The PDK used here is ASAP7 with modified .lib files: the timing, capacitance and power values were changed, while the .lef, .gds and wire RC files are unchanged. All results below are for the modified .lib, and differ from what the original PDK gives.

<file path="config.mk">
export PLATFORM = asap7
export DESIGN_NAME = branch_redirect_ctrl
export DESIGN_NICKNAME = d
export VERILOG_FILES = /design/src/rtl/branch_redirect_ctrl_pkg.sv /design/src/rtl/branch_redirect_ctrl_sat.sv /design/src/rtl/branch_redirect_ctrl.sv
export SDC_FILE = /design/constraint.sdc
export NUM_CORES = 1
export LEC_CHECK = 0
export BC_NLDM_LIB_FILES = /design/modified/asap7sc7p5t_AO_RVT_FF_nldm_211120.lib /design/modified/asap7sc7p5t_INVBUF_RVT_FF_nldm_220122.lib /design/modified/asap7sc7p5t_OA_RVT_FF_nldm_211120.lib /design/modified/asap7sc7p5t_SIMPLE_RVT_FF_nldm_211120.lib /design/modified/asap7sc7p5t_SEQ_RVT_FF_nldm_220123.lib
export BUFFER_PORTS_ARGS = -buffer_cell BUFx2_ASAP7_75t_R
export CAP_MARGIN = 40
export CORE_MARGIN = 0.75
export CORE_UTILIZATION = 55
export CORNER = BC
export DETAILED_ROUTE_END_ITERATION = 10
export PLACE_DENSITY = 0.95
export SLEW_MARGIN = 5
export SYNTH_ARGS = -nofsm -noshare
export SYNTH_HDL_FRONTEND = slang
export SYNTH_SLANG_ARGS = --single-unit
</file>
<file path="constraint.sdc">
# times in ps, capacitances in fF
create_clock -name clk -period 535 [get_ports clk]
set_input_delay 26.75 -clock clk [delete_from_list [all_inputs] [get_ports clk]]
set_output_delay 26.75 -clock clk [all_outputs]
set_load 0.5 [all_outputs]
</file>
<file path="src/rtl/branch_redirect_ctrl_pkg.sv">
// Shared constants for the EX-stage control-hazard sequencer: redirect FSM
// state codes, instruction size and small address helpers.
package branch_redirect_ctrl_pkg;

   localparam int XLEN        = 32;
   localparam int INSTR_BYTES = 4;
   localparam int DRAIN_W     = 3;

   localparam logic [1:0] RD_IDLE  = 2'd0;
   localparam logic [1:0] RD_HOLD  = 2'd1;
   localparam logic [1:0] RD_DRAIN = 2'd2;

   // Control-flow targets must land on an instruction boundary.
   function automatic logic is_misaligned(input logic [1:0] addr_lsb);
      return (addr_lsb != 2'b00);
   endfunction

endpackage

</file>
<file path="src/rtl/branch_redirect_ctrl_sat.sv">
// Saturating event counter used for the branch and mispredict perf counters;
// sticks at all-ones instead of wrapping.
module sat_counter #(
   parameter int CNT_W = 32
) (
   input  logic             clk,
   input  logic             rst_n,
   input  logic             inc,
   output logic [CNT_W-1:0] count
);

   logic [CNT_W-1:0] count_r;

   // Count up on inc unless already saturated.
   always_ff @(posedge clk or negedge rst_n) begin
      if (!rst_n) begin
         count_r <= '0;
      end else if (inc && !(&count_r)) begin
         count_r <= count_r + {{(CNT_W-1){1'b0}}, 1'b1};
      end else begin
         count_r <= count_r;
      end
   end

   assign count = count_r;

endmodule

</file>
<file path="src/rtl/branch_redirect_ctrl.sv">
// Control-hazard sequencer behind the EX branch unit: detects mispredicts,
// flushes IF/ID, holds a PC redirect for fetch, trains the predictor, counts.
module branch_redirect_ctrl
   import branch_redirect_ctrl_pkg::*;
#(
   parameter int XLEN         = 32,
   parameter int DRAIN_CYCLES = 1,
   parameter int CNT_W        = 32
) (
   input  logic             clk,
   input  logic             rst_n,
   input  logic             ex_valid,
   input  logic             ex_is_branch,
   input  logic             ex_is_jump,
   input  logic             ex_taken,
   input  logic [XLEN-1:0]  ex_target,
   input  logic [XLEN-1:0]  ex_pc,
   input  logic             ex_pred_taken,
   input  logic [XLEN-1:0]  ex_pred_target,
   input  logic             trap_req,
   input  logic [XLEN-1:0]  trap_vector,
   output logic             redirect_valid,
   output logic [XLEN-1:0]  redirect_pc,
   input  logic             redirect_ready,
   output logic             flush_if,
   output logic             flush_id,
   output logic             stall_ex,
   output logic             misalign_exc,
   output logic [XLEN-1:0]  misalign_addr,
   output logic             bp_update_valid,
   output logic [XLEN-1:0]  bp_update_pc,
   output logic             bp_update_taken,
   output logic [XLEN-1:0]  bp_update_target,
   output logic [CNT_W-1:0] perf_branches,
   output logic [CNT_W-1:0] perf_mispredicts
);

   localparam logic [DRAIN_W-1:0] DRAIN_INIT = DRAIN_W'(DRAIN_CYCLES);

   logic [1:0]         state_r;
   logic [1:0]         state_nxt_s;
   logic [DRAIN_W-1:0] drain_cnt_r;
   logic [DRAIN_W-1:0] drain_cnt_nxt_s;
   logic [XLEN-1:0]    redirect_pc_r;
   logic [XLEN-1:0]    redirect_pc_nxt_s;

   logic               resolve_s;
   logic               misalign_s;
   logic               mispred_s;
   logic               take_redirect_s;
   logic [XLEN-1:0]    actual_pc_s;
   logic               in_hold_s;
   logic               in_drain_s;

   logic               misalign_exc_r;
   logic [XLEN-1:0]    misalign_addr_r;
   logic               bp_valid_r;
   logic [XLEN-1:0]    bp_pc_r;
   logic               bp_taken_r;
   logic [XLEN-1:0]    bp_target_r;

   assign in_hold_s   = (state_r == RD_HOLD);
   assign in_drain_s  = (state_r == RD_DRAIN);

   // EX contents are only looked at when nothing else owns the redirect path.
   assign resolve_s   = ex_valid & (ex_is_branch | ex_is_jump) &
                        (state_r == RD_IDLE) & ~trap_req;
   assign misalign_s  = ex_taken & is_misaligned(ex_target[1:0]);
   assign mispred_s   = (ex_taken != ex_pred_taken) |
                        (ex_taken & (ex_target != ex_pred_target));
   assign actual_pc_s = ex_taken ? ex_target : (ex_pc + XLEN'(INSTR_BYTES));
   assign take_redirect_s = resolve_s & mispred_s & ~misalign_s;

   // Redirect FSM next-state: traps override everything, including drain.
   always_comb begin
      state_nxt_s       = state_r;
      drain_cnt_nxt_s   = drain_cnt_r;
      redirect_pc_nxt_s = redirect_pc_r;
      if (trap_req) begin
         state_nxt_s       = RD_HOLD;
         drain_cnt_nxt_s   = {DRAIN_W{1'b0}};
         redirect_pc_nxt_s = trap_vector;
      end else begin
         case (state_r)
            RD_IDLE: begin
               if (take_redirect_s) begin
                  state_nxt_s       = RD_HOLD;
                  redirect_pc_nxt_s = actual_pc_s;
               end else begin
                  state_nxt_s       = RD_IDLE;
               end
            end
            RD_HOLD: begin
               if (redirect_ready) begin
                  if (DRAIN_INIT == {DRAIN_W{1'b0}}) begin
                     state_nxt_s     = RD_IDLE;
                     drain_cnt_nxt_s = {DRAIN_W{1'b0}};
                  end else begin
                     state_nxt_s     = RD_DRAIN;
                     drain_cnt_nxt_s = DRAIN_INIT;
                  end
               end else begin
                  state_nxt_s = RD_HOLD;
               end
            end
            RD_DRAIN: begin
               if (drain_cnt_r <= {{(DRAIN_W-1){1'b0}}, 1'b1}) begin
                  state_nxt_s     = RD_IDLE;
                  drain_cnt_nxt_s = {DRAIN_W{1'b0}};
               end else begin
                  drain_cnt_nxt_s = drain_cnt_r - {{(DRAIN_W-1){1'b0}}, 1'b1};
               end
            end
            default: begin
               state_nxt_s     = RD_IDLE;
               drain_cnt_nxt_s = {DRAIN_W{1'b0}};
            end
         endcase
      end
   end

   // FSM state, drain counter and held redirect address.
   always_ff @(posedge clk or negedge rst_n) begin
      if (!rst_n) begin
         state_r       <= RD_IDLE;
         drain_cnt_r   <= {DRAIN_W{1'b0}};
         redirect_pc_r <= {XLEN{1'b0}};
      end else begin
         state_r       <= state_nxt_s;
         drain_cnt_r   <= drain_cnt_nxt_s;
         redirect_pc_r <= redirect_pc_nxt_s;
      end
   end

   // Misalignment exception and predictor-training pulses, one cycle after resolve.
   always_ff @(posedge clk or negedge rst_n) begin
      if (!rst_n) begin
         misalign_exc_r  <= 1'b0;
         misalign_addr_r <= {XLEN{1'b0}};
         bp_valid_r      <= 1'b0;
         bp_pc_r         <= {XLEN{1'b0}};
         bp_taken_r      <= 1'b0;
         bp_target_r     <= {XLEN{1'b0}};
      end else begin
         misalign_exc_r <= resolve_s & misalign_s;
         bp_valid_r     <= resolve_s & ~misalign_s;
         if (resolve_s & misalign_s) begin
            misalign_addr_r <= ex_target;
         end else begin
            misalign_addr_r <= misalign_addr_r;
         end
         if (resolve_s & ~misalign_s) begin
            bp_pc_r     <= ex_pc;
            bp_taken_r  <= ex_taken;
            bp_target_r <= ex_target;
         end else begin
            bp_pc_r     <= bp_pc_r;
            bp_taken_r  <= bp_taken_r;
            bp_target_r <= bp_target_r;
         end
      end
   end

   sat_counter #(.CNT_W(CNT_W)) u_branch_cnt (
      .clk   (clk),
      .rst_n (rst_n),
      .inc   (resolve_s),
      .count (perf_branches)
   );

   sat_counter #(.CNT_W(CNT_W)) u_mispred_cnt (
      .clk   (clk),
      .rst_n (rst_n),
      .inc   (take_redirect_s),
      .count (perf_mispredicts)
   );

   // Flushes assert in the detecting cycle so the wrong-path fetch dies at once.
   assign flush_if         = in_hold_s | in_drain_s | take_redirect_s | trap_req;
   assign flush_id         = in_hold_s | take_redirect_s | trap_req;
   assign stall_ex         = in_hold_s;
   assign redirect_valid   = in_hold_s;
   assign redirect_pc      = redirect_pc_r;
   assign misalign_exc     = misalign_exc_r;
   assign misalign_addr    = misalign_addr_r;
   assign bp_update_valid  = bp_valid_r;
   assign bp_update_pc     = bp_pc_r;
   assign bp_update_taken  = bp_taken_r;
   assign bp_update_target = bp_target_r;

endmodule

</file>
<file path="asap7_excerpts/config.mk">
# Excerpt of asap7/config.mk
# A value set with ?= is a default, which the design's own settings replace.
export DONT_USE_CELLS          = *x1p*_ASAP7* *xp*_ASAP7*
export DONT_USE_CELLS          += SDF* ICG*
export IO_PLACER_H             ?= M4
export IO_PLACER_V             ?= M5
export PLACE_DENSITY ?= 0.60
export MIN_ROUTING_LAYER       ?= M2
export MIN_CLK_ROUTING_LAYER   ?= M4
export MAX_ROUTING_LAYER       ?= M7
</file>
<file path="asap7_excerpts/tech.lef">
# Excerpt of asap7/lef/asap7_tech_1x_201209.lef
LAYER M1
  TYPE ROUTING ;
  DIRECTION VERTICAL ;
  PITCH 0.036 ;
  WIDTH 0.018 ;
END M1
LAYER M2
  TYPE ROUTING ;
  DIRECTION HORIZONTAL ;
  WIDTH 0.018 ;
  PITCH 0.045 0.036 ;
END M2
LAYER M3
  TYPE ROUTING ;
  DIRECTION VERTICAL ;
  PITCH 0.036 ;
  WIDTH 0.018 ;
END M3
LAYER M4
  TYPE ROUTING ;
  DIRECTION HORIZONTAL ;
  PITCH 0.048 ;
  WIDTH 0.024 ;
END M4
LAYER M5
  TYPE ROUTING ;
  DIRECTION VERTICAL ;
  PITCH 0.048 ;
  WIDTH 0.024 ;
END M5
LAYER M6
  TYPE ROUTING ;
  DIRECTION HORIZONTAL ;
  PITCH 0.064 ;
  WIDTH 0.032 ;
END M6
LAYER M7
  TYPE ROUTING ;
  DIRECTION VERTICAL ;
  PITCH 0.064 ;
  WIDTH 0.032 ;
  TYPE ROUTING ;
  DIRECTION VERTICAL ;
END M7
# Excerpt of asap7/lef/asap7sc7p5t_28_R_1x_220121a.lef
SITE asap7sc7p5t
  CLASS CORE ;
  SIZE 0.054 BY 0.270 ;
END asap7sc7p5t
</file>
<file path="asap7_excerpts/setRC.tcl">
# Excerpt of asap7/setRC.tcl
# Resistance in kohm and capacitance in fF, per um of wire. Final timing uses extracted values instead.
set_layer_rc -layer M2 -resistance 4.62311E-02 -capacitance 1.84542E-01
set_layer_rc -layer M3 -resistance 3.63251E-02 -capacitance 1.53955E-01
set_layer_rc -layer M4 -resistance 2.03083E-02 -capacitance 1.89434E-01
set_layer_rc -layer M5 -resistance 1.93005E-02 -capacitance 1.71593E-01
set_layer_rc -layer M6 -resistance 1.18619E-02 -capacitance 1.76146E-01
set_layer_rc -layer M7 -resistance 1.25311E-02 -capacitance 1.47030E-01
set_wire_rc -signal -resistance 3.23151E-02 -capacitance 1.73323E-01
set_wire_rc -clock -resistance 5.13971E-02 -capacitance 1.44549E-01
</file>
<file path="asap7_excerpts/modified/cells.lib">
/* modified .lib: these are not the original PDK's values */
/* An excerpt, not the whole library; the values are the modified ones that the flow read. It holds,
   for a selection of cell families, the type with the most instances after synthesis of the first
   run. Some cells of the worst setup path after layout of the first run are included. Delay tables
   are given for some arcs of that path, cut to the rows and columns near its slews and loads. Of an
   arc's conditions, only those that set its delay on the path are kept. The other tables are
   samples, cut to their first index points. All files have the units and conditions of the first.
   Everything else is left out. */
/* /design/modified/asap7sc7p5t_AO_RVT_FF_nldm_211120.lib (modified) */
library (asap7sc7p5t_AO_RVT_FF_nldm_211120) {
  delay_model : table_lookup;
  capacitive_load_unit (1,ff);
  leakage_power_unit : "1pW";
  time_unit : "1ps";
  voltage_unit : "1V";
  nom_voltage : 0.77;
  lu_table_template (delay_template_7x7_x1) {
    variable_1 : input_net_transition;
    variable_2 : total_output_net_capacitance;
  }
  power_lut_template (power_template_7x7_x1) {
    variable_1 : input_transition_time;
    variable_2 : total_output_net_capacitance;
  }
  cell (AO21x1_ASAP7_75t_R) {
    area : 0.08748;
    leakage_power () {
      value : 47.5688;
    }
    pin (Y) {
      direction : output;
      function : "(A1 * A2) + (B)";
      internal_power () {
        related_pin : "B";
        when : "(!A1 * !A2)";
        rise_power (power_template_7x7_x1) {
          index_1 ("5, 10, 20");
          index_2 ("0.72, 1.44");
          values ( \
            "0.123317, 0.129119", \
            "0.117396, 0.12217", \
            "0.113929, 0.118256" \
          );
        }
      }
    }
    pin (A1) {
      direction : input;
      capacitance : 0.75021;
      rise_capacitance : 0.75021;
      fall_capacitance : 0.740032;
    }
    pin (A2) {
      direction : input;
      capacitance : 0.767349;
      rise_capacitance : 0.767349;
      fall_capacitance : 0.767141;
    }
    pin (B) {
      direction : input;
      capacitance : 0.7677;
      rise_capacitance : 0.75845;
      fall_capacitance : 0.7677;
    }
  }
  cell (AO21x2_ASAP7_75t_R) {
    area : 0.10206;
    pin (Y) {
      direction : output;
      function : "(A1 * A2) + (B)";
      timing () {
        related_pin : "A1";
        timing_sense : positive_unate;
        timing_type : combinational;
        cell_fall (delay_template_7x7_x1) {
          index_1 ("20, 40, 80");
          index_2 ("1.44, 2.88, 5.76");
          values ( \
            "36.1658, 40.1734, 46.9156", \
            "44.6711, 48.8431, 55.6975", \
            "56.5725, 60.8968, 67.9841" \
          );
        }
      }
    }
    pin (A1) {
      direction : input;
      capacitance : 0.749758;
      rise_capacitance : 0.749758;
      fall_capacitance : 0.741617;
    }
    pin (A2) {
      direction : input;
      capacitance : 0.769025;
      rise_capacitance : 0.768933;
      fall_capacitance : 0.769025;
    }
    pin (B) {
      direction : input;
      capacitance : 0.769331;
      rise_capacitance : 0.760625;
      fall_capacitance : 0.769331;
    }
  }
}
/* /design/modified/asap7sc7p5t_INVBUF_RVT_FF_nldm_220122.lib (modified) */
library (asap7sc7p5t_INVBUF_RVT_FF_nldm_211120) {
  lu_table_template (delay_template_7x7_x1) {
    variable_1 : input_net_transition;
    variable_2 : total_output_net_capacitance;
  }
  power_lut_template (power_template_7x7_x1) {
    variable_1 : input_transition_time;
    variable_2 : total_output_net_capacitance;
  }
  cell (BUFx2_ASAP7_75t_R) {
    area : 0.0729;
    leakage_power () {
      value : 38.2706;
    }
    pin (Y) {
      direction : output;
      function : "A";
      timing () {
        related_pin : "A";
        timing_sense : positive_unate;
        timing_type : combinational;
        cell_fall (delay_template_7x7_x1) {
          index_1 ("5, 10");
          index_2 ("1.44, 2.88");
          values ( \
            "23.7093, 27.6217", \
            "26.6084, 30.5238" \
          );
        }
      }
    }
    pin (A) {
      direction : input;
      capacitance : 0.617435;
      rise_capacitance : 0.617435;
      fall_capacitance : 0.617075;
    }
  }
  cell (INVx1_ASAP7_75t_R) {
    area : 0.04374;
    leakage_power () {
      value : 12.3942;
    }
    pin (Y) {
      direction : output;
      function : "!A";
      internal_power () {
        related_pin : "A";
        rise_power (power_template_7x7_x1) {
          index_1 ("5, 10");
          index_2 ("0.72, 1.44");
          values ( \
            "0.13738, 0.141489", \
            "0.132274, 0.134746" \
          );
        }
      }
    }
    pin (A) {
      direction : input;
      capacitance : 0.950365;
      rise_capacitance : 0.950312;
      fall_capacitance : 0.950365;
    }
  }
  cell (INVx2_ASAP7_75t_R) {
    area : 0.05832;
    pin (Y) {
      direction : output;
      function : "!A";
      timing () {
        related_pin : "A";
        timing_sense : negative_unate;
        timing_type : combinational;
        cell_fall (delay_template_7x7_x1) {
          index_1 ("20, 40, 80");
          index_2 ("1.44, 2.88, 5.76");
          values ( \
            "7.51979, 10.5348, 15.1416", \
            "9.4371, 13.5117, 19.6627", \
            "11.66, 17.0656, 25.2408" \
          );
        }
      }
    }
    pin (A) {
      direction : input;
      capacitance : 1.83543;
      rise_capacitance : 1.83409;
      fall_capacitance : 1.83543;
    }
  }
}
/* /design/modified/asap7sc7p5t_OA_RVT_FF_nldm_211120.lib (modified) */
library (asap7sc7p5t_OA_RVT_FF_nldm_211120) {
  lu_table_template (delay_template_7x7_x1) {
    variable_1 : input_net_transition;
    variable_2 : total_output_net_capacitance;
  }
  cell (OA21x2_ASAP7_75t_R) {
    area : 0.10206;
    leakage_power () {
      value : 81.6912;
    }
    pin (Y) {
      direction : output;
      function : "(A1 * B) + (A2 * B)";
      timing () {
        related_pin : "B";
        timing_sense : positive_unate;
        timing_type : combinational;
        when : "(A1 * !A2)";
        cell_fall (delay_template_7x7_x1) {
          index_1 ("5, 10, 20, 40");
          index_2 ("2.88, 5.76, 11.52, 23.04");
          values ( \
            "21.0682, 26.4306, 36.3547, 55.7103", \
            "23.451, 28.8245, 38.7573, 58.1203", \
            "27.9494, 33.3575, 43.2959, 62.6881", \
            "34.5849, 40.1541, 50.2112, 69.5939" \
          );
        }
      }
    }
    pin (A1) {
      direction : input;
      capacitance : 0.60599;
      rise_capacitance : 0.597918;
      fall_capacitance : 0.60599;
    }
    pin (A2) {
      direction : input;
      capacitance : 0.63552;
      rise_capacitance : 0.63552;
      fall_capacitance : 0.635453;
    }
    pin (B) {
      direction : input;
      capacitance : 0.623595;
      rise_capacitance : 0.623595;
      fall_capacitance : 0.616667;
    }
  }
}
/* /design/modified/asap7sc7p5t_SIMPLE_RVT_FF_nldm_211120.lib (modified) */
library (asap7sc7p5t_SIMPLE_RVT_FF_nldm_250407) {
  lu_table_template (delay_template_7x7) {
    variable_1 : input_net_transition;
    variable_2 : total_output_net_capacitance;
  }
  cell (AND3x1_ASAP7_75t_R) {
    area : 0.08748;
    cell_leakage_power : 22.5688;
    leakage_power () {
      value : 22.5688;
    }
    pin (Y) {
      direction : output;
      function : "(A * B * C)";
    }
    pin (A) {
      direction : input;
      capacitance : 0.679455;
      rise_capacitance : 0.678519;
      fall_capacitance : 0.679455;
    }
    pin (B) {
      direction : input;
      capacitance : 0.636945;
      rise_capacitance : 0.636945;
      fall_capacitance : 0.625327;
    }
    pin (C) {
      direction : input;
      capacitance : 0.671234;
      rise_capacitance : 0.671234;
      fall_capacitance : 0.658817;
    }
  }
  cell (AND5x2_ASAP7_75t_R) {
    area : 0.2916;
    pin (Y) {
      direction : output;
      function : "(A * B * C * D * E)";
      timing () {
        related_pin : "B";
        timing_sense : positive_unate;
        timing_type : combinational;
        cell_fall (delay_template_7x7) {
          index_1 ("20, 40, 80");
          index_2 ("5.76, 11.52");
          values ( \
            "44.236, 55.5877", \
            "53.3594, 64.8298", \
            "66.2086, 77.8689" \
          );
        }
      }
    }
    pin (A) {
      direction : input;
      capacitance : 1.1301;
      rise_capacitance : 1.12661;
      fall_capacitance : 1.1301;
    }
    pin (B) {
      direction : input;
      capacitance : 1.08014;
      rise_capacitance : 1.08014;
      fall_capacitance : 1.04789;
    }
    pin (C) {
      direction : input;
      capacitance : 1.11321;
      rise_capacitance : 1.11321;
      fall_capacitance : 1.08067;
    }
    pin (D) {
      direction : input;
      capacitance : 1.07857;
      rise_capacitance : 1.07857;
      fall_capacitance : 1.04234;
    }
    pin (E) {
      direction : input;
      capacitance : 1.06638;
      rise_capacitance : 1.06638;
      fall_capacitance : 1.03011;
    }
  }
  cell (NAND2x1_ASAP7_75t_R) {
    area : 0.08748;
    cell_leakage_power : 32.13;
    leakage_power () {
      value : 32.13;
    }
    pin (Y) {
      direction : output;
      function : "(!A) + (!B)";
    }
    pin (A) {
      direction : input;
      capacitance : 1.12214;
      rise_capacitance : 1.12214;
      fall_capacitance : 1.08712;
    }
    pin (B) {
      direction : input;
      capacitance : 1.12377;
      rise_capacitance : 1.1221;
      fall_capacitance : 1.12377;
    }
  }
  cell (NAND2x2_ASAP7_75t_R) {
    area : 0.1458;
    pin (Y) {
      direction : output;
      function : "(!A) + (!B)";
      timing () {
        related_pin : "A";
        timing_sense : negative_unate;
        timing_type : combinational;
        cell_rise (delay_template_7x7) {
          index_1 ("20, 40");
          index_2 ("2.88, 5.76");
          values ( \
            "16.56, 21.2066", \
            "22.0375, 28.0967" \
          );
        }
      }
    }
    pin (A) {
      direction : input;
      capacitance : 2.18305;
      rise_capacitance : 2.18305;
      fall_capacitance : 2.11764;
    }
    pin (B) {
      direction : input;
      capacitance : 2.31063;
      rise_capacitance : 2.30667;
      fall_capacitance : 2.31063;
    }
  }
  cell (NOR2x1_ASAP7_75t_R) {
    area : 0.08748;
    cell_leakage_power : 25.6888;
    leakage_power () {
      value : 25.6888;
    }
    pin (Y) {
      direction : output;
      function : "(!A * !B)";
      timing () {
        related_pin : "A";
        timing_sense : negative_unate;
        timing_type : combinational;
        cell_rise (delay_template_7x7) {
          index_1 ("5, 10");
          index_2 ("0.72, 1.44, 2.88");
          values ( \
            "6.86443, 8.7756, 12.5136", \
            "8.09743, 10.0696, 13.8263" \
          );
        }
      }
    }
    pin (A) {
      direction : input;
      capacitance : 1.28554;
      rise_capacitance : 1.24225;
      fall_capacitance : 1.28554;
    }
    pin (B) {
      direction : input;
      capacitance : 1.30294;
      rise_capacitance : 1.30294;
      fall_capacitance : 1.30063;
    }
  }
  cell (OR3x1_ASAP7_75t_R) {
    area : 0.08748;
    cell_leakage_power : 40.0437;
    leakage_power () {
      value : 40.0437;
    }
    pin (Y) {
      direction : output;
      function : "(A) + (B) + (C)";
      timing () {
        related_pin : "B";
        timing_sense : positive_unate;
        timing_type : combinational;
        cell_fall (delay_template_7x7) {
          index_1 ("20, 40");
          index_2 ("0.72, 1.44");
          values ( \
            "22.2501, 24.7802", \
            "25.7276, 28.341" \
          );
        }
      }
    }
    pin (A) {
      direction : input;
      capacitance : 0.751749;
      rise_capacitance : 0.751749;
      fall_capacitance : 0.750337;
    }
    pin (B) {
      direction : input;
      capacitance : 0.705165;
      rise_capacitance : 0.691679;
      fall_capacitance : 0.705165;
    }
    pin (C) {
      direction : input;
      capacitance : 0.743208;
      rise_capacitance : 0.728137;
      fall_capacitance : 0.743208;
    }
  }
  cell (TIEHIx1_ASAP7_75t_R) {
    area : 0.04374;
    cell_leakage_power : 0.415126;
    leakage_power () {
      value : 0.415126;
    }
    pin (H) {
      direction : output;
      function : "1";
    }
  }
  cell (XNOR2x2_ASAP7_75t_R) {
    area : 0.16038;
    cell_leakage_power : 55.5714;
    leakage_power () {
      value : 55.5714;
    }
    pin (Y) {
      direction : output;
      function : "(A * B) + (!A * !B)";
      timing () {
        related_pin : "A";
        timing_sense : non_unate;
        timing_type : combinational;
        cell_rise (delay_template_7x7) {
          index_1 ("5, 10, 20");
          index_2 ("1.44, 2.88");
          values ( \
            "37.3235, 41.4049", \
            "39.4033, 43.4943", \
            "43.0432, 47.129" \
          );
        }
      }
    }
    pin (A) {
      direction : input;
      capacitance : 1.01731;
      rise_capacitance : 1.01128;
      fall_capacitance : 1.01731;
    }
    pin (B) {
      direction : input;
      capacitance : 0.95348;
      rise_capacitance : 0.95348;
      fall_capacitance : 0.863124;
    }
  }
}
/* /design/modified/asap7sc7p5t_SEQ_RVT_FF_nldm_220123.lib (modified) */
library (asap7sc7p5t_SEQ_RVT_FF_nldm_220123) {
  lu_table_template (delay_template_7x7) {
    variable_1 : input_net_transition;
    variable_2 : total_output_net_capacitance;
  }
  power_lut_template (passive_power_template_7x1) {
    variable_1 : input_transition_time;
  }
  cell (DFFASRHQNx1_ASAP7_75t_R) {
    area : 0.37908;
    leakage_power () {
      value : 81.9885;
    }
    pin (QN) {
      direction : output;
      function : "IQN";
      timing () {
        related_pin : "CLK";
        timing_sense : non_unate;
        timing_type : rising_edge;
        cell_fall (delay_template_7x7) {
          index_1 ("20, 40, 80");
          index_2 ("1.44, 2.88");
          values ( \
            "74.7724, 85.3355", \
            "81.6976, 92.2453", \
            "90.8963, 101.45" \
          );
        }
      }
    }
    pin (CLK) {
      direction : input;
      capacitance : 0.618877;
      rise_capacitance : 0.618877;
      fall_capacitance : 0.618638;
      internal_power () {
        when : "(!D * !RESETN * !SETN * !QN)";
        rise_power (passive_power_template_7x1) {
          index_1 ("5, 10");
          values ( \
            "0.224115, 0.220872" \
          );
        }
      }
    }
    pin (D) {
      direction : input;
      capacitance : 0.766818;
      rise_capacitance : 0.766818;
      fall_capacitance : 0.763229;
    }
    pin (RESETN) {
      direction : input;
      capacitance : 0.987578;
      rise_capacitance : 0.987578;
      fall_capacitance : 0.984373;
    }
    pin (SETN) {
      direction : input;
      capacitance : 1.43229;
      rise_capacitance : 1.4294;
      fall_capacitance : 1.43229;
    }
    ff (IQN,IQNN) {
      clear : "!SETN";
      clocked_on : "CLK";
      next_state : "!D";
      preset : "!RESETN";
    }
  }
}
</file>
Results with the modified .lib:
; The excerpt's cells in the synthesized netlist of the first run
[synth_cells_by_type]
columns = lib_cell, count, area_um2
row1 = INVx1, 240, 10.498
row2 = DFFASRHQNx1, 200, 75.816
row3 = AO21x1, 126, 11.022
row4 = AND3x1, 101, 8.835
row5 = XNOR2x2, 62, 9.944
row6 = BUFx2, 53, 3.864
row7 = NOR2x1, 43, 3.762
row8 = OR3x1, 35, 3.062
row9 = NAND2x1, 23, 2.012
row10 = OA21x2, 20, 2.041
row11 = AND5x2, 3, 0.875
row12 = INVx2, 1, 0.058
row13 = TIEHIx1, 1, 0.044
row14 = other types (30), 249, 30.210
row15 = total, 1157, 162.042

; Worst setup path after layout of the first run, arc by arc
; Loads are pin plus wire capacitance. Wire resistance can move a delay away from a plain table lookup.
[layout_path_start]
path_kind = flip-flop to output port
launch_clk_at_ps = 123.4
[layout_arcs]
columns = lib_cell, pins, edge_in_out, input_wire_delay_ps, input_transition_ps, output_load_fF, cell_delay_ps
row1 = DFFASRHQNx1, CLK to QN, rise to fall, 0.0, 28.9, 2.09, 82.5
row2 = AND5x2, B to Y, fall to fall, 0.2, 38.6, 7.10, 54.5
row3 = NAND2x2, A to Y, fall to rise, 2.1, 38.4, 3.44, 22.7
row4 = INVx2, A to Y, rise to fall, 0.2, 25.1, 2.74, 10.9
row5 = OA21x2, B to Y, fall to fall, 0.1, 13.6, 8.69, 34.0
row6 = BUFx3, A to Y, fall to fall, 1.1, 42.8, 13.61, 56.6
row7 = AO21x2, A1 to Y, fall to fall, 0.9, 50.4, 3.53, 53.4
row8 = OR3x1, B to Y, fall to fall, 0.5, 26.8, 0.64, 23.1
row9 = BUFx2, A to Y, fall to fall, 0.0, 8.2, 0.73, 23.6
[layout_path_end]
arrival_time_ps = 490.1
t_required_ps = 508.2
setup_slack_ps = 18.2

Results with the modified .lib:
==> implementation parameters, run 1 <==
Parameter                              Value

Run status
  Run status ... completed

Placed design
  Count of input and output buffers ... 335
  Placed Area ... 196 sq um
  Post-DP HPWL ... 3280 microns
  Final weighted congestion in routability-driven placement ... 0.601
  Pre-CTS setup slack ... 62.3 ps

Timing
  Worst-case setup margin in the final layout ... 18.2 ps
  Post-Route Skew ... 9.53 ps
  Crit share post-route ... 96.6%
  Worst Hold Slack ... 0.107 ps
  Post-layout minimum cycle time ... 517 ps
  Final setup violation count ... 0
  Number of max-slew violations in the final report ... 0
  Final Hold Violating Endpoints ... 0
  Worst slew margin relative to its limit ... 41.6%
  Slew at the pin closest to its max-slew limit ... 187 ps
  RSZ-0062 raised after global routing ... no
  Total negative setup slack ... 0 ps
  Maximum operating frequency ... 1930 MHz

Synth
  Fraction of the yosys area taken by sequential cells ... 46.8%
  Main flop type after synthesis ... DFFASRHQNx1
  Synth warnings ... 1
  Count leader, synth ... INVx1
  Avg Synthesized Cell Area ... 0.140 sq um
  Largest area contributor in the netlist ... DFFASRHQNx1
  Instance count of the mapped netlist ... 1157
  Proportion of netlist area held by the largest area contributor ... 46.8%
  Area of the mapped netlist ... 162 sq um
  Top cells by area in the synthesized netlist ... DFFASRHQNx1 (47%), AO21x1 (6.8%), INVx1 (6.5%), XNOR2x2 (6.1%), AND3x1 (5.5%)
  Commonest cells in the synthesized netlist ... INVx1 (240), DFFASRHQNx1 (200), AO21x1 (126)
  Number of distinct library cell variants in the gate-level netlist after synthesis ... 43
  Flip-flop and latch count after synthesis ... 200
  Share of flip-flops with an asynchronous set or reset after synthesis ... 100%

Power and ir drop
  Static Leak ... 53.4 nW
  Power Internal ... 0.855 mW
  Worst ir drop on vdd ... 0.00348 V
  Clock group share of total power ... 27.3%
  Comb pwr share ... 38.6%
  Power Density ... 6880 mW/mm^2
  Sequential group share of total power ... 34.0%
  Net switching fraction of the power ... 45.8%
  Switch Pwr ... 0.722 mW

Route
  DRT Pass-1 Iters ... 4
  Post-DRT Antenna Nets ... 0
  Wire per inst ... 2.57 microns
  Drt first-iter violations ... 494
  Number of vias after detailed routing ... 15900
  Final wirelength ... 5570 microns
  DRC violation count after routing ... 0
  Detailed-route vias per instance ... 7.36

CTS
  TritonCTS clock tree ... done
  Clock buffer count from CTS ... 17
  Clock buffer depth ... 2
  CTS sink count ... 200
  Clock latency on the worst-skew pair ... 128 ps
  Root buffer cell ... BUFx4
  Clock transition at the registers of the reported paths ... 30 ps
  Htree depth ... 4

Global routing
  First-pass GRT wire length ... 8220 microns
  Total global routing track utilization ... 19.2%
  Global route overflow ... 0
  Pin count of the biggest net entering global routing ... 80
  Vias in the first global route ... 15000

Floorplan
  Die Wd ... 18.7 microns
  Die height ... 18.7 microns
  Effective utilization at floorplan ... 55.7%
  Area inside the core boundary ... 291 sq um
  Floorplan die area ... 348 sq um
  Number of core rows ... 63
  Number of ports placed on the die boundary ... 336

Cells and area
  Fill cell instance count of the final layout ... 1051
  Post-layout nets ... 2166
  Ant diodes ... 0
  Proportion of layout cells with a drive suffix above 1 ... 46.5%
  Post-route core utilization ... 78.7%
  Non-Filler Cell Area, Final ... 229 sq um
  Area growth from synthesis to layout ... 41.4%

Setup path
  Worst reg2reg setup slack ... 75 ps
  Maximum fanout along the worst path ... 13
  Setup Crit Path Kind ... flop to output pin
  Crit path DAT ... 490 ps
  Worst Setup End Kind ... output pin
  Required time of the critical path ... 508 ps
  Kind of start point of the critical path ... flop

Run
  # Max-Cap Violations ... 0

Hold path
  Hold WC Path Type ... input pin to async pin
[cell usage in the layout, fill, tap and decap left out, types with 20 or more instances in the layout]
cell / synthesis / final
OR4x1: 28 / 28
OA21x2: 20 / 20
AND2x2: 47 / 47
NOR2x1: 43 / 43
XNOR2x2: 62 / 62
AND4x1: 21 / 21
AND3x1: 101 / 101
DFFASRHQNx1: 200 / 200
AO21x1: 126 / 125
INVx1: 240 / 240
OR3x1: 35 / 35
NAND2x1: 23 / 22
TIEHIx1: 1 / 200
XOR2x2: 20 / 20
BUFx2: 53 / 692
[worst max-delay path: stages (launching register included)]
cell and delay, ps:
DFFASRHQNx1 83, AND5x2 55, NAND2x2 23, INVx2 11, OA21x2 34, BUFx3 57, AO21x2 53, OR3x1 23
BUFx2 24
[stage by stage]
stage	total power, mW	instances
floorplan	0.852	1356
global placement	1.04	1773
detailed placement	1.05	1774
CTS	1.53	2161
global route	1.62	2168
finish	1.58	2168
[state kept, by name, indices dropped and copies added, names as in the netlist]
name	cells
redirect_pc	32
state_r	2
u_branch_cnt.count	32
drain_cnt_r	3
bp_update_valid	1
bp_update_taken	1
misalign_exc	1
bp_update_pc	32
misalign_addr	32
bp_update_target	32
u_mispred_cnt.count	32
[routing by layer]
metal / GRT usage, % / part of all wire [%] / up-vias / wire length, microns
M1: - / - / 5340 / -
M2: 36.3 / 24 / 8072 / 1320
M3: 41.4 / 50 / 2101 / 2810
M4: 7.27 / 17 / 419 / 973
M5: 9.03 / 8.0 / 10 / 446
M6: 0.329 / 0.23 / 6 / 13
M7: 0.163 / 0.090 / - / 5
[timing repair]
action,CTS,global route
endpoints found under the setup margin,2,2
hold buffers,353,5
setup buffers,2,1
hold endpoints to repair,216,5
[cell families (layout without fill, tap and decap cells)]
kind of cell / count (synthesis) / after routing / synth area share [%]
AOI/OAI and AO/OA: 242 / 242 / 16.5
other: 1 / 200 / 0.0270
buffers and inverters: 302 / 988 / 9.41
and+or+nand+nor: 328 / 328 / 18.9
xor gates and xnor gates: 84 / 84 / 8.33
DFF: 200 / 200 / 46.8
[power groups by stage]
stage	Combinational [mW]	Sequential [mW]	Clock [mW]
after floorplan	0.326	0.526	0
after global placement	0.506	0.536	0
after detailed placement	0.515	0.540	0
after CTS	0.580	0.530	0.422
after global routing	0.633	0.542	0.444
final	0.609	0.537	0.431
[path summary, 6_finish.rpt]
| check | to | cells after the start | from |
|---|---|---|---|
| setup / recovery | flush_if | 8 | state_r[0]$_DFFE_PN0P_ |
| hold / removal | misalign_addr[0]$_DFFE_PN0P_ | 5 | rst_n |
| setup reg to reg | redirect_pc[19]$_DFFE_PN0P_ | 8 | state_r[0]$_DFFE_PN0P_ |
| hold reg to reg | u_branch_cnt.count[31]$_DFFE_PN0P_ | 1 | u_branch_cnt.count[31]$_DFFE_PN0P_ |
| max in group asynchronous | redirect_pc[6]$_DFFE_PN0P_ | 5 | rst_n |
| min in group clk | bp_update_target[15]$_DFFE_PN0P_ | 5 | ex_target[15] |
[layout make-up]
type | count | area (sq um) | area share, %
Sequential cell | 200 | 75.8 | 33.1
Clock inverter | 14 | 2.41 | 1.05
Inverter | 241 | 10.6 | 4.61
Multi-Input combinational cell | 654 | 71.0 | 31.0
Clock buffer | 18 | 3.44 | 1.50
Timing Repair Buffer | 715 | 53.5 | 23.3
Tap cell | 126 | 3.67 | 1.60
Tie cell | 200 | 8.75 | 3.82
Note: power is estimated with default switching activity, not from simulation.
==> run 2: changes to the inputs <==
Settings changed: SYNTH_HIERARCHICAL set to 1, SYNTH_MINIMUM_KEEP_SIZE set to 0.
Results with the modified .lib:
==> run 2 against run 1 <==
Compared with the run above:
- synthesized area shrank 0.21%
- first-iteration DRC count shrank 24%
- maximum frequency shrank 2.3%
- via count shrank 4.8%
- combinational power shrank 17%
- hold slack gained 3.5 ps
- sequential power shrank 13%
- die area shrank 0.19%
- global-route usage shrank 0.90 points
- core utilization shrank 0.89 points
- synthesized cell count shrank 0.61%
- sequential share of layout area grew 0.38 points
==> implementation parameters, run 2 <==
Parameter                              Value

Run status
  Run status ... completed

Timing
  Post-Route Skew ... 9.69 ps
  Post-layout minimum cycle time ... 529 ps
  Slew at the pin closest to its max-slew limit ... 219 ps
  Total negative setup slack ... 0 ps
  Final Hold Violating Endpoints ... 0
  Maximum operating frequency ... 1890 MHz
  Number of max-slew violations in the final report ... 0
  Final setup violation count ... 0
  RSZ-0062 raised after global routing ... no
  Worst slew margin relative to its limit ... 31.4%
  Crit share post-route ... 98.9%

Cells and area
  Ant diodes ... 0
  Highest-count cells in the layout ignoring fill and taps ... BUFx2 (658), INVx1 (241), DFFASRHQNx1 (200), TIEHIx1 (200), AO21x1 (140)
  Fill cell instance count of the final layout ... 1090
  Post-layout nets ... 2132
  Proportion of layout cells with a drive suffix above 1 ... 48.3%
  Non-Filler Cell Area, Final ... 227 sq um
  Leading cell type in the layout, fill and taps excluded ... BUFx2
  Area growth from synthesis to layout ... 40.1%
  Sequential cell area ... 75.8 sq um
  Combined area of the multi-input logic cells ... 70.9 sq um

Route
  DRT Pass-1 Iters ... 4
  Post-DRT Antenna Nets ... 0
  DRC violation count after routing ... 0
  Number of vias after detailed routing ... 15200
  Final wirelength ... 5240 microns
  Drt first-iter violations ... 374
  Wire per inst ... 2.46 microns
  Detailed-route vias per instance ... 7.11

Power and ir drop
  Static Leak ... 53.0 nW
  Worst ir drop on vdd ... 0.00330 V
  Power Density ... 6350 mW/mm^2
  Overall power of the completed layout ... 1.44 mW

Synth
  Avg Synthesized Cell Area ... 0.141 sq um
  Area of the mapped netlist ... 162 sq um
  Proportion of netlist area held by the largest area contributor ... 46.9%
  Number of distinct library cell variants in the gate-level netlist after synthesis ... 44
  Instance count of the mapped netlist ... 1150
  Synth warnings ... 34
  Top cells by area in the synthesized netlist ... DFFASRHQNx1 (47%), AO21x1 (7.6%), INVx1 (6.5%), AND2x2 (6.4%), XNOR2x2 (2.9%)
  Main flop type after synthesis ... DFFASRHQNx1
  Flip-flop and latch count after synthesis ... 200
  Share of flip-flops with an asynchronous set or reset after synthesis ... 100%
  Commonest cells in the synthesized netlist ... INVx1 (242), DFFASRHQNx1 (200), AO21x1 (140)
  Largest area contributor in the netlist ... DFFASRHQNx1
  Fraction of the yosys area taken by sequential cells ... 46.9%
  Count leader, synth ... INVx1

Floorplan
  Floorplan die area ... 348 sq um
  Die height ... 18.6 microns
  Area inside the core boundary ... 291 sq um
  Die Wd ... 18.6 microns
  Effective utilization at floorplan ... 55.5%
  Number of core rows ... 63
  Number of ports placed on the die boundary ... 336

Run
  # Max-Cap Violations ... 0

CTS
  Setup Buffers After CTS ... 0
  CTS sink count ... 200
  Clock latency on the worst-skew pair ... 128 ps
  Htree depth ... 4
  TritonCTS clock tree ... done
  Clock transition at the registers of the reported paths ... 30 ps
  Clock buffer depth ... 2
  Clock buffer count from CTS ... 17
  Root buffer cell ... BUFx4

Global routing
  Vias in the first global route ... 14400
  First-pass GRT wire length ... 7810 microns
  Pin count of the biggest net entering global routing ... 77
  Global route overflow ... 0
  Total global routing track utilization ... 18.3%

Setup path
  Crit path cell chain ... AND5x2, OA21x2, BUFx3, INVx2, BUFx16f, AO21x1
  Cell type group with the largest total delay on the critical path ... buffers and inverters
  Worst Setup End Kind ... flop
  Largest stage delay, worst path ... 102 ps
  Critical path buffer and inverter count ... 3
  Crit path DAT ... 644 ps
  Required time of the critical path ... 650 ps
  Slowest stage cell, crit path ... BUFx3
  Kind of start point of the critical path ... flop
  Setup Crit Path Kind ... flop to flop
  Worst reg2reg setup slack ... 6 ps
  Maximum fanout along the worst path ... 64

Hold path
  Hold WC Path Type ... input pin to flop

Placed design
  Post-DP HPWL ... 3250 microns
  Count of input and output buffers ... 335
  Final weighted congestion in routability-driven placement ... 0.592
  Placed Area ... 196 sq um
[run 2: cell count changes in the layout (fill, tap and decap cells not counted), sizes merged, moves of 10 or more]
cell   before  now
AOI21      14   28
OAI21      15    4
XOR2       22   32
OR3        35   21
AND2       47  120
AO22       11   24
XNOR2      62   47
AO21      126  141
BUF       733  696
AND3      102   37
[run 2: cell families (layout without fill, tap and decap cells)]
logic type	after synthesis	count (layout)	synth area share [%]
AND/OR/NAND/NOR	322	322	19.3
buffers and inverters	289	950	9.17
AO/OA/AOI/OAI	257	257	16.6
flip-flops	200	200	46.9
XOR/XNOR	79	79	8.03
other	3	200	0.0811
[run 2: layer usage]
metal / up-vias / routed length [microns] / GRT usage (%)
M4: 315 / 889 / 7.85
M3: 1829 / 2650 / 39.1
M6: 0 / 3 / 0
M2: 7856 / 1330 / 35.1
M1: 5181 / - / -
M5: 2 / 364 / 7.77
M7: - / 0 / 0
[run 2: path summary, 6_finish.rpt]
| path | cells past startpoint | start | to |
|---|---|---|---|
| max | 6 | state_r[0]$_DFFE_PN0P_ | bp_update_pc[24]$_DFFE_PN0P_ |
| max in group asynchronous | 5 | rst_n | redirect_pc[30]$_DFFE_PN0P_ |
| min reg2reg | 1 | drain_cnt_r[2]$_DFFE_PN0P_ | drain_cnt_r[2]$_DFFE_PN0P_ |
| min | 5 | ex_pc[23] | bp_update_pc[23]$_DFFE_PN0P_ |
| min in group asynchronous | 5 | rst_n | bp_update_target[29]$_DFFE_PN0P_ |
| max reg2reg | 6 | state_r[0]$_DFFE_PN0P_ | bp_update_pc[24]$_DFFE_PN0P_ |
[run 2: metrics by stage]
| step | hold WS (ps) | std cells | utilization [%] | setup slack [ps] |
|---|---|---|---|---|
| floorplan | -1.48 | 1347 | - | 22.4 |
| global placement | 54.5 | 1776 | 67.2 | 55.8 |
| detailed placement | 54.7 | 1777 | 67.3 | 48.8 |
| CTS | 0.0224 | 2132 | 77.7 | 14.6 |
| global route | 0.356 | 2134 | 77.8 | 3.45 |
| finish | 3.58 | 2134 | 77.8 | 6.03 |
[run 2: repair_timing]
item	in CTS	in global routing
setup endpoints to repair	1	0
hold endpoints to repair	211	2
hold buffers	323	2
[run 2: layout make-up]
class,count,share of cell area [%]
Clock buffer,20,1.92
Clock inverter,12,1.02
Inverter,242,4.68
Multi-Input combinational cell,658,31.3
Sequential cell,200,33.5
Tap cell,126,1.62
Tie cell,200,3.86
Timing Repair Buffer,676,22.1
[run 2: tightest hold or removal path, stage by stage]
cell and delay, ps:
BUFx2 18, BUFx2 32, BUFx2 31, AND2x2 24
AO21x1 22
[run 2: power by group]
group / internal [mW] / switching, mW
registers: 0.403 / 0.0654
clock network: 0.180 / 0.286
logic: 0.215 / 0.290
total: 0.798 / 0.642
==> run 3: changes to the inputs <==
Clock period 535 ps to 545 ps, I/O delays scaled along.
Results with the modified .lib:
==> run 3 against run 2 <==
Compared with the run above:
- non-clock buffer count decreased by 11
- sequential share of layout area grew 0.26 points
- cell count is 0.56% lower
- largest cell class unchanged
==> implementation parameters, run 3 (synthesized netlist as in run 2, its figures left out) <==
Parameter                              Value

Run status
  Run status ... completed

Cells and area
  Ant diodes ... 0
  Post-layout nets ... 2121
  Highest-count cells in the layout ignoring fill and taps ... BUFx2 (650), INVx1 (241), DFFASRHQNx1 (200), TIEHIx1 (200), AO21x1 (140)
  Sequential cell area ... 75.8 sq um
  Leading cell type in the layout, fill and taps excluded ... BUFx2
  Proportion of layout cells with a drive suffix above 1 ... 48.0%
  Area growth from synthesis to layout ... 39.0%
  Combined area of the multi-input logic cells ... 70.9 sq um
  Post-route core utilization ... 77.2%
  Fill cell instance count of the final layout ... 1136
  Non-filler cells in the finished layout ... 2122

Setup path
  Setup Crit Path Kind ... flop to flop
  Crit path DAT ... 647 ps
  Required time of the critical path ... 660 ps
  Kind of start point of the critical path ... flop
  Maximum fanout along the worst path ... 64
  Worst Setup End Kind ... flop

CTS
  Clock latency on the worst-skew pair ... 127 ps
  Clock transition at the registers of the reported paths ... 31 ps
  Clock buffer depth ... 2
  TritonCTS clock tree ... done
  CTS sink count ... 200
  Setup Buffers After CTS ... 0
  Root buffer cell ... BUFx4
  Clock buffer count from CTS ... 17
  Htree depth ... 4

Placed design
  Inst Count DP ... 1775
  Post-DP HPWL ... 3260 microns
  Count of input and output buffers ... 335
  Final weighted congestion in routability-driven placement ... 0.599

Global routing
  Vias in the first global route ... 14100
  Pin count of the biggest net entering global routing ... 65
  Global route overflow ... 0
  Total global routing track utilization ... 17.7%
  First-pass GRT wire length ... 7630 microns

Hold path
  Hold WC Path Type ... input pin to flop

Floorplan
  Die height ... 18.6 microns
  Area inside the core boundary ... 291 sq um
  Effective utilization at floorplan ... 55.5%
  Floorplan die area ... 348 sq um
  Number of ports placed on the die boundary ... 336
  Die Wd ... 18.6 microns
  Number of core rows ... 63

Route
  Final wirelength ... 5060 microns
  Amount of wire on M4 after detailed routing ... 809 microns
  Wire per inst ... 2.39 microns
  Post-DRT Antenna Nets ... 0
  Total routed wire length on the M2 layer ... 1330 microns
  Number of vias after detailed routing ... 14900
  DRT Pass-1 Iters ... 4
  M3 Routed Length ... 2590 microns
  Detailed-route vias per instance ... 7.04
  DRC violation count after routing ... 0
  Drt first-iter violations ... 323

Power and ir drop
  Worst ir drop on vdd ... 0.00278 V
  Static Leak ... 52.7 nW
  Overall power of the completed layout ... 1.38 mW
  Power Density ... 6160 mW/mm^2

Run
  # Max-Cap Violations ... 0

Timing
  Total negative setup slack ... 0 ps
  Post-Route Skew ... 8.75 ps
  Crit share post-route ... 97.6%
  Slew at the pin closest to its max-slew limit ... 239 ps
  Final Hold Violating Endpoints ... 0
  Post-layout minimum cycle time ... 532 ps
  Number of max-slew violations in the final report ... 0
  Maximum operating frequency ... 1880 MHz
  Worst slew margin relative to its limit ... 25.4%
  Final setup violation count ... 0
  RSZ-0062 raised after global routing ... no
## run 3: cell types whose count changed in the layout (fill, tap and decap cells not counted), sizes merged
cell / delta
BUF: -8
CKINVDC: -4
## run 3: worst paths after layout
path,end,from,slack (ps),depth (start not counted)
max in group asynchronous,u_branch_cnt/count[11]$_DFFE_PN0P_,rst_n,429,6
min reg2reg,u_mispred_cnt/count[2]$_DFFE_PN0P_,u_mispred_cnt/count[2]$_DFFE_PN0P_,75,1
min in group asynchronous,bp_update_pc[16]$_DFFE_PN0P_,rst_n,24,6
max,bp_update_pc[26]$_DFFE_PN0P_,state_r[0]$_DFFE_PN0P_,13,6
max reg2reg,bp_update_pc[26]$_DFFE_PN0P_,state_r[0]$_DFFE_PN0P_,13,6
min,bp_update_pc[12]$_DFFE_PN0P_,ex_pc[12],2,5
## run 3: per-layer routing
layer	track usage, %	part of all wire [%]
M4	6.48	16
M6	0	0.079
M5	7.32	6.4
M7	0	0
M2	34.9	26
M3	38.3	51
## run 3: what timing repair did
item | 4_1_cts | 5_1_grt
endpoints found under the setup margin | 2 | 2
pin swaps | 0 | 0
hold buffers | 312 | 3
cloned | 0 | 0
hold endpoints to repair | 213 | 3
## run 3: worst max-delay path, cell delays in order, from the launching register on
cell and delay (ps):
DFFASRHQNx1 81, AND5x2 65, OA21x2 34, BUFx3 98, INVx2 88, BUFx16f 75
AO21x1 47
## run 3: stage by stage
step	instance area (sq um)	hold slack, ps	worst slack (ps)
final	225	2.11	13.1
after global routing	225	0.0357	4.56
after CTS	224	0.0366	4.09
after detailed placement	196	39.1	36.7
after global placement	196	41.0	43.8
after floorplan	170	-0.979	32.4
## run 3: cell type report
cell class,instances,area share (%)
sequential,200,33.7
inverter,242,4.72
timing repair buffer,665,22.0
clock inverter,8,0.448
tap,126,1.63
clock buffer,23,2.06
tie,200,3.89
multi-input combinational,658,31.6
## run 3: report_power, final
part           switching [mW]  leakage [nW]  internal, mW  total, mW
logic                   0.282          40.7         0.211      0.492
registers              0.0644          9.88         0.395      0.460
clock network           0.256          2.17         0.175      0.432
total                   0.602          52.7         0.781       1.38
